===== config.mk =====
export PLATFORM = ihp-sg13g2
export DESIGN_NAME = distortion_stream
export DESIGN_NICKNAME = d
export VERILOG_FILES = /design/src/rtl/distortion_pkg.sv /design/src/rtl/distortion_clip_core.sv /design/src/rtl/distortion_stream.sv
export SDC_FILE = /design/constraint.sdc
export NUM_CORES = 1
export LEC_CHECK = 0
export BUFFER_PORTS_ARGS = -buffer_cell sg13g2_buf_2
export CAP_MARGIN = 20
export CORE_UTILIZATION = 40
export CTS_CLUSTER_DIAMETER = 120
export DETAILED_ROUTE_END_ITERATION = 7
export PLACE_DENSITY = 0.65
export SLEW_MARGIN = 15
export SYNTH_ARGS = -nofsm -noshare
export SYNTH_HDL_FRONTEND = slang
export SYNTH_HIERARCHICAL = 1
export SYNTH_SLANG_ARGS = --single-unit

===== constraint.sdc =====
create_clock -name clk -period 12.74 [get_ports clk]
set_input_delay 0.637 -clock clk [delete_from_list [all_inputs] [get_ports clk]]
set_output_delay 0.637 -clock clk [all_outputs]
set_load 0.02 [all_outputs]

===== src/rtl/distortion_pkg.sv =====
// Shared types and helpers for the serial stereo distortion stage.
package distortion_pkg;

  typedef enum logic [1:0] {
    BYPASS = 2'd0,
    HARD   = 2'd1,
    ASYM   = 2'd2
  } mode_t;

  typedef enum logic [1:0] {
    IDLE = 2'd0,
    PROC = 2'd1,
    DONE = 2'd2
  } state_t;

  localparam int SAT_MAX_W = 64;

  // Clamp a sign-extended value to the range of a w-bit two's complement word.
  function automatic logic signed [SAT_MAX_W-1:0] saturate(
    input logic signed [SAT_MAX_W-1:0] p,
    input int unsigned                 w
  );
    logic signed [SAT_MAX_W-1:0] hi;
    logic signed [SAT_MAX_W-1:0] lo;
    hi = (64'sd1 <<< (w - 32'd1)) - 64'sd1;
    lo = -(64'sd1 <<< (w - 32'd1));
    if (p > hi) begin
      saturate = hi;
    end else if (p < lo) begin
      saturate = lo;
    end else begin
      saturate = p;
    end
  endfunction

endpackage


===== src/rtl/distortion_clip_core.sv =====
// Combinational single-channel clip -> multiply -> saturate slice,
// time-shared across the channels of a frame.
module distortion_clip_core
  import distortion_pkg::*;
#(
  parameter int DATA_W = 16,
  parameter int GAIN_W = 8
) (
  input  logic signed [DATA_W-1:0] x,
  input  logic        [DATA_W-2:0] t,
  input  logic        [GAIN_W-1:0] g,
  input  logic        [1:0]        mode,
  output logic signed [DATA_W-1:0] y
);

  // Wide enough that neither -t nor c*g can overflow.
  localparam int PW = DATA_W + GAIN_W + 1;

  logic signed [PW-1:0] x_s;
  logic signed [PW-1:0] t_s;
  logic signed [PW-1:0] g_s;
  logic signed [PW-1:0] c_s;
  logic signed [PW-1:0] p_s;

  // Clip, scale and saturate one sample; mode 3 falls into the hard-clip path.
  always_comb begin
    x_s = {{(PW-DATA_W){x[DATA_W-1]}}, x};
    t_s = {{(PW-DATA_W+1){1'b0}}, t};
    g_s = {{(PW-GAIN_W){1'b0}}, g};
    c_s = x_s;
    case (mode)
      BYPASS: begin
        c_s = x_s;
      end
      ASYM: begin
        if (x_s > t_s) begin
          c_s = t_s;
        end else begin
          c_s = x_s;
        end
      end
      default: begin
        if (x_s > t_s) begin
          c_s = t_s;
        end else if (x_s < -t_s) begin
          c_s = -t_s;
        end else begin
          c_s = x_s;
        end
      end
    endcase
    p_s = c_s * g_s;
    if (mode == BYPASS) begin
      y = x;
    end else begin
      y = DATA_W'(saturate({{(SAT_MAX_W-PW){p_s[PW-1]}}, p_s}, DATA_W));
    end
  end

endmodule


===== src/rtl/distortion_stream.sv =====
// Frame-based distortion stage: accepts CHANNELS samples per handshake and
// runs them one per cycle through a shared clip core, with per-frame gain ramp.
module distortion_stream
  import distortion_pkg::*;
#(
  parameter int DATA_W    = 16,
  parameter int CHANNELS  = 2,
  parameter int GAIN_W    = 8,
  parameter int RAMP_STEP = 1
) (
  input  logic                         clk,
  input  logic                         reset,
  input  logic                         in_valid,
  output logic                         in_ready,
  input  logic [CHANNELS*DATA_W-1:0]   in_samples,
  output logic                         out_valid,
  input  logic                         out_ready,
  output logic [CHANNELS*DATA_W-1:0]   out_samples,
  input  logic [GAIN_W-1:0]            gain,
  input  logic [DATA_W-2:0]            threshold,
  input  logic [1:0]                   mode,
  output logic [GAIN_W-1:0]            gain_cur
);

  localparam int IDX_W = (CHANNELS > 1) ? $clog2(CHANNELS) : 1;
  localparam logic [IDX_W-1:0]  LAST_IDX = IDX_W'(CHANNELS - 1);
  localparam logic [GAIN_W:0]   STEP_V   = (GAIN_W + 1)'(RAMP_STEP);

  state_t                     state_r;
  state_t                     state_nx_s;
  logic [IDX_W-1:0]           idx_r;
  logic [CHANNELS*DATA_W-1:0] frame_r;
  logic [CHANNELS*DATA_W-1:0] out_r;
  logic [DATA_W-2:0]          thr_r;
  logic [1:0]                 mode_r;
  logic [GAIN_W-1:0]          gain_cur_r;
  logic [GAIN_W-1:0]          gain_nx_s;
  logic [GAIN_W:0]            diff_s;
  logic                       in_ready_r;
  logic                       out_valid_r;
  logic                       accept_s;
  logic signed [DATA_W-1:0]   x_s;
  logic signed [DATA_W-1:0]   y_s;

  // Next-state decode for the accept / process / hold sequence.
  always_comb begin
    accept_s   = in_valid && in_ready_r;
    state_nx_s = state_r;
    case (state_r)
      IDLE: begin
        if (accept_s) begin
          state_nx_s = PROC;
        end else begin
          state_nx_s = IDLE;
        end
      end
      PROC: begin
        if (idx_r == LAST_IDX) begin
          state_nx_s = DONE;
        end else begin
          state_nx_s = PROC;
        end
      end
      DONE: begin
        if (out_ready) begin
          state_nx_s = IDLE;
        end else begin
          state_nx_s = DONE;
        end
      end
      default: begin
        state_nx_s = IDLE;
      end
    endcase
  end

  // Gain to apply to the frame being accepted: step toward target, never past it.
  always_comb begin
    gain_nx_s = gain_cur_r;
    diff_s    = '0;
    if (STEP_V == '0) begin
      gain_nx_s = gain;
    end else if (gain > gain_cur_r) begin
      diff_s = {1'b0, gain} - {1'b0, gain_cur_r};
      if (diff_s > STEP_V) begin
        gain_nx_s = gain_cur_r + STEP_V[GAIN_W-1:0];
      end else begin
        gain_nx_s = gain;
      end
    end else begin
      diff_s = {1'b0, gain_cur_r} - {1'b0, gain};
      if (diff_s > STEP_V) begin
        gain_nx_s = gain_cur_r - STEP_V[GAIN_W-1:0];
      end else begin
        gain_nx_s = gain;
      end
    end
  end

  // Channel currently in the shared datapath.
  always_comb begin
    x_s = frame_r[idx_r*DATA_W +: DATA_W];
  end

  distortion_clip_core #(
    .DATA_W (DATA_W),
    .GAIN_W (GAIN_W)
  ) u_clip_core (
    .x    (x_s),
    .t    (thr_r),
    .g    (gain_cur_r),
    .mode (mode_r),
    .y    (y_s)
  );

  // State register.
  always_ff @(posedge clk) begin
    if (reset) begin
      state_r <= IDLE;
    end else begin
      state_r <= state_nx_s;
    end
  end

  // Frame capture, per-channel result write-back and registered handshake flags.
  always_ff @(posedge clk) begin
    if (reset) begin
      idx_r       <= '0;
      frame_r     <= '0;
      out_r       <= '0;
      thr_r       <= '0;
      mode_r      <= 2'd0;
      gain_cur_r  <= '0;
      in_ready_r  <= 1'b1;
      out_valid_r <= 1'b0;
    end else begin
      in_ready_r  <= (state_nx_s == IDLE);
      out_valid_r <= (state_nx_s == DONE);
      if (accept_s) begin
        frame_r    <= in_samples;
        thr_r      <= threshold;
        mode_r     <= mode;
        gain_cur_r <= gain_nx_s;
        idx_r      <= '0;
      end else if (state_r == PROC) begin
        out_r[idx_r*DATA_W +: DATA_W] <= y_s;
        idx_r                         <= idx_r + 1'b1;
      end
    end
  end

  assign in_ready    = in_ready_r;
  assign out_valid   = out_valid_r;
  assign out_samples = out_r;
  assign gain_cur    = gain_cur_r;

endmodule


==> results of run 1 <==
==> power by group <==
| part | internal, mW | switching, mW |
|---|---|---|
| clock network | 0.188 | 0.0922 |
| logic | 0.0908 | 0.178 |
| registers | 0.412 | 0.00788 |
==> placed cells by master (no fill, tap or decap), drive strengths merged, types with 58 or more instances in the layout <==
| cell | Yosys | routed |
|---|---|---|
| nand2 | 378 | 378 |
| tiehi | 1 | 93 |
| o21ai | 226 | 226 |
| buf | 275 | 260 |
| xnor2 | 157 | 157 |
| dfrbpq | 93 | 93 |
| nor2b | 62 | 62 |
| nand2b | 66 | 66 |
| inv | 83 | 86 |
| a221oi | 58 | 58 |
| nor2 | 188 | 188 |
| nand3 | 77 | 77 |
| a21oi | 260 | 260 |
==> area by class of cell <==
type	count	area, µm²	area share [%]
Clock buffer	17	749.3	2.692
Multi-Input combinational cell	1944	19430	69.82
Sequential cell	93	4556	16.37
Tie cell	93	675.0	2.425
Clock inverter	3	16.33	0.05867
Inverter	83	455.4	1.636
Timing Repair Buffer	243	1949	7.001
==> cells in the mapped netlist (56+ instances only) <==
cell type,count,area [µm²]
a21o_1,56,711.2
a21oi_1,250,2268
a221oi_1,58,841.9
buf_1,169,1227
dfrbpq_1,93,4556
inv_1,81,440.9
nand2_1,376,2729
nand2b_1,64,580.6
nand3_1,77,698.5
nor2_1,173,1256
nor2b_1,56,508.0
o21ai_1,226,2050
xnor2_1,157,2279
==> flip-flops by register name, summed over array words and instances, names as in the netlist <==
register,cells
frame_r,32
out_samples,32
thr_r,15
gain_cur,8
mode_r,2
state_r,2
idx_r,1
in_ready,1
==> logic make-up (layout without fill, tap and decap cells) <==
family	Yosys count	count (layout)	share of synthesized area (%)
other cells	1	93	0.02677
flops	93	93	16.80
buf+inv	359	346	11.50
xor+xnor	206	206	11.03
mux	47	47	3.145
compound gates	652	652	24.29
simple gates	1039	1039	33.21
==> final timing paths <==
path                            endpoint  slack, ns  cells after the start
max          out_samples[9]$_SDFFE_PP0P_       5.08                     37
min              frame_r[7]$_SDFFE_PP0P_       0.30                      2
max reg2reg  out_samples[9]$_SDFFE_PP0P_       5.08                     37
min reg2reg      frame_r[7]$_SDFFE_PP0P_       0.30                      2
==> through the flow <==
| step | area, µm² | util [%] | hold slack, ns |
|---|---|---|---|
| global route | 27830 | 41.70 | 0.3108 |
| floorplan | 27780 | - | 0.2755 |
| global placement | 27070 | 40.55 | 0.2869 |
| detailed placement | 27070 | 40.55 | 0.2887 |
| finish | 27830 | 41.70 | 0.2975 |
| CTS | 27830 | 41.70 | 0.2999 |
==> metal layers <==
layer / part of all wire (%) / global-route usage (%) / routed length, µm
Metal5: 0.16 / 0 / 101
Metal4: 6.3 / 0.2527 / 4018
Metal3: 46 / 15.11 / 29310
Metal2: 48 / 22.20 / 30590
==> worst register-to-register path: cells and delay by family, from the launching register on <==
| family | cells | stage delay (ns) |
|---|---|---|
| AO/OA/AOI/OAI | 17 | 3.20 |
| buffers and inverters | 4 | 0.91 |
| AND/OR/NAND/NOR | 13 | 2.47 |
| flip-flops | 1 | 0.19 |
| multiplexers | 2 | 0.51 |
| XOR/XNOR | 1 | 0.25 |
==> impl_metrics.toml, run 1 <==
[run_status]
status = "finished, violations left"
violations = "fanout limit"

[floorplanning]
die_h_um = 295.4
initial_core_util_pct = 40.62
dieWidth_um = 295.4
rows = 68
design.core.area_um2 = 66750
die_area_um2 = 87230
top_level_ports = 103
taps = 0

[cts]
clk_latency_ns = 0.30
cts_setup_buffers = 0
cts.sinks = 93
clk_path_buf_depth = 2
cts_tree = "built"
clock-root-buffer = "buf_8"
cts_max_level = 4
path_clk_slew_ns = 0.03
post_cts_resized = 0
numCtsBuffers = 17
hold_buffers = 0

[final_layout]
fill_cells = 4393
fin_cells = 2476
antenna_cells = 0
nets = 2536
area_growth_pct = 2.650
drive_gt1_share_pct = 6.785

[logic_synthesis]
synth_warnings = 4
synth.distinct_cells = 43
ys_seq_area_share_pct = 16.80
syn-cell-area_um2 = 27110
avgSynthCellArea_um2 = 11.31
synth_seq_cells = 93
synth_flop_cell = "dfrbpq_1"
synthCells = 2397

[worst_setup_path]
cp_max_fo = 8
crit_path_frequent_cell = "o21ai_1"
worstSetupPathType = "flop to flop"
worstSetupStartpointType = "flop"
r2r_start = "idx_r$_SDFFE_PP0P_"
crit_buf_inv = 4
cp_slowest_cell = "nor4_1"
cp_data_arrival_time_ns = 7.82
path_delay_family = "compound AO/OA/AOI/OAI gates"
critical_path.max_stage_delay_ns = 0.51
critPathRequiredTime_ns = 12.91
startpoint = "idx_r$_SDFFE_PP0P_"
crit_path_end_kind = "flop"

[timing]
fin_skew_ns = 0.01231
fin_setup_tns_ns = 0
setup_ws_ns = 5.081
layout_min_cycle_time_ns = 7.659
slew_viol_final = 0
setup_viol = 0
slew_headroom_pct = 75.99
worstMarginPinSlew_ns = 0.6021
hold_viol = 0
rsz0062_at_grt = "no"
min_period_over_period_pct = 60.12
drv_fanout = 1
fmax_mhz = 130.6

[flow_run]
drv_cap = 0

[place]
dp_hpwl_um = 53690
io_buffers = 102
placed_cells = 2456
pre_cts_slack_ns = 5.106
gp_congestion = 0.5505

[hold_path]
hold_start = "frame_r[7]$_SDFFE_PP0P_"
hold_class = "flop to flop"

[route]
vias_per_cell = 6.629
drc = 0
first_pass_iters = 4
drtIter0Drc = 1046
wl_per_cell_um = 25.86
antenna_left = 0
routed_wl_um = 64030
via_count = 16410

[power_and_ir_drop]
finalPower_mw = 0.9725
p_per_area_nw_per_um2 = 34.94
ir_drop_mv = 1.332
power.static_leakage_nw = 2515

[global_routing]
grt_pass1_wl_um = 99500
antenna_found_initial = 0
grt_pass1_vias = 15640
grt_overflow = 0
grt_usage_pct = 9.215
grt_max_degree = 17
(Power assumes the default switching activity.)
==> inputs of run 2 (changes only) <==
- PLACE_DENSITY: 0.65 -> 0.67
- clock period: 12.74 -> 6.8 ns (I/O delays scaled with it)
==> impl_metrics.toml, run 2 (synthesis results as in run 1) <==
[worst_setup_path]
cp_max_fo = 8
critical_path.max_stage_delay_ns = 0.27
worstSetupPathType = "flop to flop"
cp_slowest_cell = "dfrbpq_1"
critPathRequiredTime_ns = 6.96
worstSetupStartpointType = "flop"
crit_path_frequent_cell = "a221oi_1"
crit_path_end_kind = "flop"
cp_data_arrival_time_ns = 6.59

[route]
routed_wl_um = 64110
drtIter0Drc = 1209
vias_per_cell = 6.554
first_pass_iters = 5
antenna_left = 0
wl_per_cell_um = 25.08
drc = 0
via_count = 16750

[floorplanning]
die_area_um2 = 87230
taps = 0
design.core.area_um2 = 66750
top_level_ports = 103
die_h_um = 295.4
dieWidth_um = 295.4
initial_core_util_pct = 40.62
rows = 68

[cts]
cts.sinks = 93
cts_tree = "built"
clock-root-buffer = "buf_8"
cts_max_level = 4
numCtsBuffers = 17
path_clk_slew_ns = 0.03
hold_buffers = 0
clk_latency_ns = 0.30
clk_path_buf_depth = 2

[place]
gp_congestion = 0.5373
dp_hpwl_um = 53330
io_buffers = 102

[global_routing]
grt_overflow = 0
grt_max_degree = 17
metal2_usage_pct = 22.46
antenna_found_initial = 0
grt_pass1_wl_um = 99360
grt_pass1_vias = 15710
gr-usage-metal4_pct = 0.4179
grt_usage_pct = 9.178
grt.busiest_layer = "Metal2"
use_metal3_pct = 14.64

[timing]
whs_ns = 0.2161
hold_viol = 0
fmax_mhz = 155.7
drv_fanout = 1
setup_viol = 0
min_period_over_period_pct = 94.45
worstMarginPinSlew_ns = 0.4554
slew_headroom_pct = 81.84
layout_min_cycle_time_ns = 6.422
slew_viol_final = 0
fin_skew_ns = 0.009917

[final_layout]
layout_commonest_cell = "nand2_1"
area_growth_pct = 5.132
mostFrequentLayoutCells = "nand2_1 (376), a21oi_1 (245), o21ai_1 (226)"
nets = 2616
fin_util_pct = 42.71
drive_gt1_share_pct = 7.707
antenna_cells = 0

[hold_path]
hold_class = "primary input to flop"

[flow_run]
drv_cap = 0

[run_status]
violations = "fanout limit"
status = "finished, violations left"

[power_and_ir_drop]
p_per_area_nw_per_um2 = 64.73
power.static_leakage_nw = 2480
ir_drop_mv = 13.71
==> run 2: stage by stage <==
step / instance area, µm² / instances / total power, mW / TNS (ns) / setup WS [ns]
3_3_place_gp: 27220 / 2477 / 1.281 / 0 / 0.1711
4_1_cts: 28010 / 2500 / 1.821 / 0 / 0.03238
2_1_floorplan: 27780 / 2489 / 1.198 / 0 / 1.207
3_5_place_dp: 27220 / 2477 / 1.292 / -0.5592 / -0.05326
6_report: 28510 / 2556 / 1.845 / 0 / 0.3777
5_1_grt: 28510 / 2556 / 1.920 / -0.5300 / -0.07186
==> run 2: path summary, 6_finish.rpt <==
path | startpoint | endpoint | slack, ns | depth (start not counted)
setup reg to reg | idx_r$_SDFFE_PP0P_ | out_samples[13]$_SDFFE_PP0P_ | 0.38 | 39
hold reg to reg | thr_r[12]$_SDFFE_PP0P_ | thr_r[12]$_SDFFE_PP0P_ | 0.30 | 2
setup / recovery | idx_r$_SDFFE_PP0P_ | out_samples[13]$_SDFFE_PP0P_ | 0.38 | 39
hold / removal | in_samples[31] | frame_r[31]$_SDFFE_PP0P_ | 0.22 | 3
==> run 2: metal layers <==
metal,wire length (µm),up-vias
Metal3,28420,632
Metal4,3965,4
Metal2,31670,7708
Metal5,49,-
Metal1,-,8409
==> run 2: area by class of cell <==
class	count	area (µm²)
Sequential cell	93	4556
Tie cell	93	675.0
Clock inverter	3	16.33
Clock buffer	17	749.3
Fill cell	4348	38240
Inverter	83	455.4
Multi-Input combinational cell	1944	19470
Timing Repair Buffer	323	2587
==> run 2: repair_timing <==
action                                  4_1_cts  5_1_grt
endpoints found under the setup margin       28       30
pin swaps                                     1       27
gates resized for setup                       0       14
setup buffers                                 3       56
==> run 2: critical path, delay by kind of cell (launching register included) <==
| family | cells | cell delay (ns) |
|---|---|---|
| xor+xnor | 2 | 0.32 |
| mux | 1 | 0.27 |
| simple gates | 11 | 1.72 |
| buf+inv | 7 | 0.98 |
| flops | 1 | 0.27 |
| compound gates | 18 | 2.74 |
==> run 2: power breakdown <==
part / switching, mW / internal (mW) / total, mW
Clock: 0.174 / 0.353 / 0.530
Combinational: 0.342 / 0.186 / 0.528
Sequential: 0.0147 / 0.772 / 0.787
==> inputs of run 3 (changes only) <==
- PLACE_DENSITY: 0.67 -> not set
==> impl_metrics.toml, run 3 (synthesis results as in run 1) <==
[run_status]
status = "finished, violations left"
violations = "fanout limit"

[route]
antenna_left = 0
drc = 0
vias_per_cell = 6.521
wl_per_cell_um = 25.04
first_pass_iters = 5
routed_wl_um = 63590
via_count = 16560
drtIter0Drc = 1082

[place]
pre_cts_slack_ns = 0.002108
dp_hpwl_um = 52960
dpl_cell_area_um2 = 27210
placed_cells = 2473
gp_congestion = 0.5395
io_buffers = 102

[worst_setup_path]
worstSetupPathType = "flop to flop"
r2r_slack_ns = 0.46
critPathRequiredTime_ns = 6.97
cp_max_fo = 8
critical_path.max_stage_delay_ns = 0.28
r2r_start = "thr_r[5]$_SDFFE_PP0P_"
cp_slowest_cell = "or3_1"
reg2reg_to = "out_samples[12]$_SDFFE_PP0P_"
cp_data_arrival_time_ns = 6.51
worstSetupStartpointType = "flop"
crit_path_end_kind = "flop"
reg2reg_depth = 39

[cts]
cts.sinks = 93
path_clk_slew_ns = 0.03
cts_max_level = 4
cts_tree = "built"
clk_latency_ns = 0.29
numCtsBuffers = 17
clk_path_buf_depth = 2
clock-root-buffer = "buf_8"

[power_and_ir_drop]
ir_drop_mv = 1.690
p_per_area_nw_per_um2 = 64.68
finalPower_mw = 1.838
power.static_leakage_nw = 2484

[global_routing]
use_metal3_pct = 15.31
grt_usage_pct = 9.184
grt_overflow = 0
grt_max_degree = 17
grt_pass1_vias = 15790
metal2_usage_pct = 21.82
grt_pass1_wl_um = 99480
gr-usage-metal4_pct = 0.2381
antenna_found_initial = 0
grt.busiest_layer = "Metal2"

[timing]
drv_fanout = 1
whs_ns = 0.2195
slew_viol_final = 0
setup_viol = 0
layout_min_cycle_time_ns = 6.336
slew_headroom_pct = 82.90
fin_setup_tns_ns = 0
min_period_over_period_pct = 93.17
setup_ws_ns = 0.4643
worstMarginPinSlew_ns = 0.4287
hold_viol = 0
fin_skew_ns = 0.006518
fmax_mhz = 157.8

[final_layout]
nets = 2599
mostFrequentLayoutCells = "nand2_1 (376), a21oi_1 (245), o21ai_1 (226)"
fin_cells = 2539
fin_util_pct = 42.58
area_growth_pct = 4.811
antenna_cells = 0
design_area_um2 = 28420
drive_gt1_share_pct = 7.641
layout_commonest_cell = "nand2_1"

[hold_path]
hold_start = "in_samples[7]"
hold_class = "primary input to flop"
whs_endpoint = "frame_r[7]$_SDFFE_PP0P_"
min_path_cells = 3

[floorplanning]
design.core.area_um2 = 66750
taps = 0
top_level_ports = 103
initial_core_util_pct = 40.62
rows = 68
die_h_um = 295.4
die_area_um2 = 87230
dieWidth_um = 295.4

[flow_run]
drv_cap = 0
run 3: report_power, final:
part	internal [mW]	switching (mW)
combinational	0.184	0.342
clock	0.353	0.168
sequential	0.773	0.0148
run 3: routing by layer:
layer	routed length [µm]	vias to the layer above	share of wire, %
Metal1	-	8360	-
Metal2	30280	7615	48
Metal3	29540	576	46
Metal4	3739	6	5.9
Metal5	25	-	0.039
run 3: worst max-delay path by stage:
stage | cells after the start | startpoint | end | slack [ns]
global placement | 39 | idx_r$_SDFFE_PP0P_ | out_samples[22]$_SDFFE_PP0P_ | 0.19
finish | 39 | thr_r[5]$_SDFFE_PP0P_ | out_samples[12]$_SDFFE_PP0P_ | 0.46
floorplan | 46 | idx_r$_SDFFE_PP0P_ | out_samples[27]$_SDFFE_PP0P_ | 1.21
global route | 41 | idx_r$_SDFFE_PP0P_ | out_samples[12]$_SDFFE_PP0P_ | -0.02
detailed placement | 39 | idx_r$_SDFFE_PP0P_ | out_samples[12]$_SDFFE_PP0P_ | 0.002
CTS | 36 | idx_r$_SDFFE_PP0P_ | out_samples[12]$_SDFFE_PP0P_ | 0.0007
run 3: area by class of cell:
type                    instances  area (µm²)
clock buffers                  17       749.3
fillers                      4364       38330
inverters                      83       455.4
clock inverters                 3       16.33
repair buffers                306        2484
multi-input cells            1944       19480
flip-flops and latches         93        4556
tie cells                      93       675.0
run 3: critical path, delay by kind of cell, from the launching register on:
family	cells	cell delay (ns)
AOI/OAI and AO/OA	15	2.11
xor gates and xnor gates	3	0.45
buffers and inverters	7	1.04
DFF	1	0.25
muxes	2	0.43
and+or+nand+nor	12	1.95
run 3: what timing repair did:
item,CTS,global route
gates resized for setup,0,16
pin swaps,1,24
cloned,0,0
hold buffers,0,0
setup buffers,2,44
setup endpoints to repair,2,30
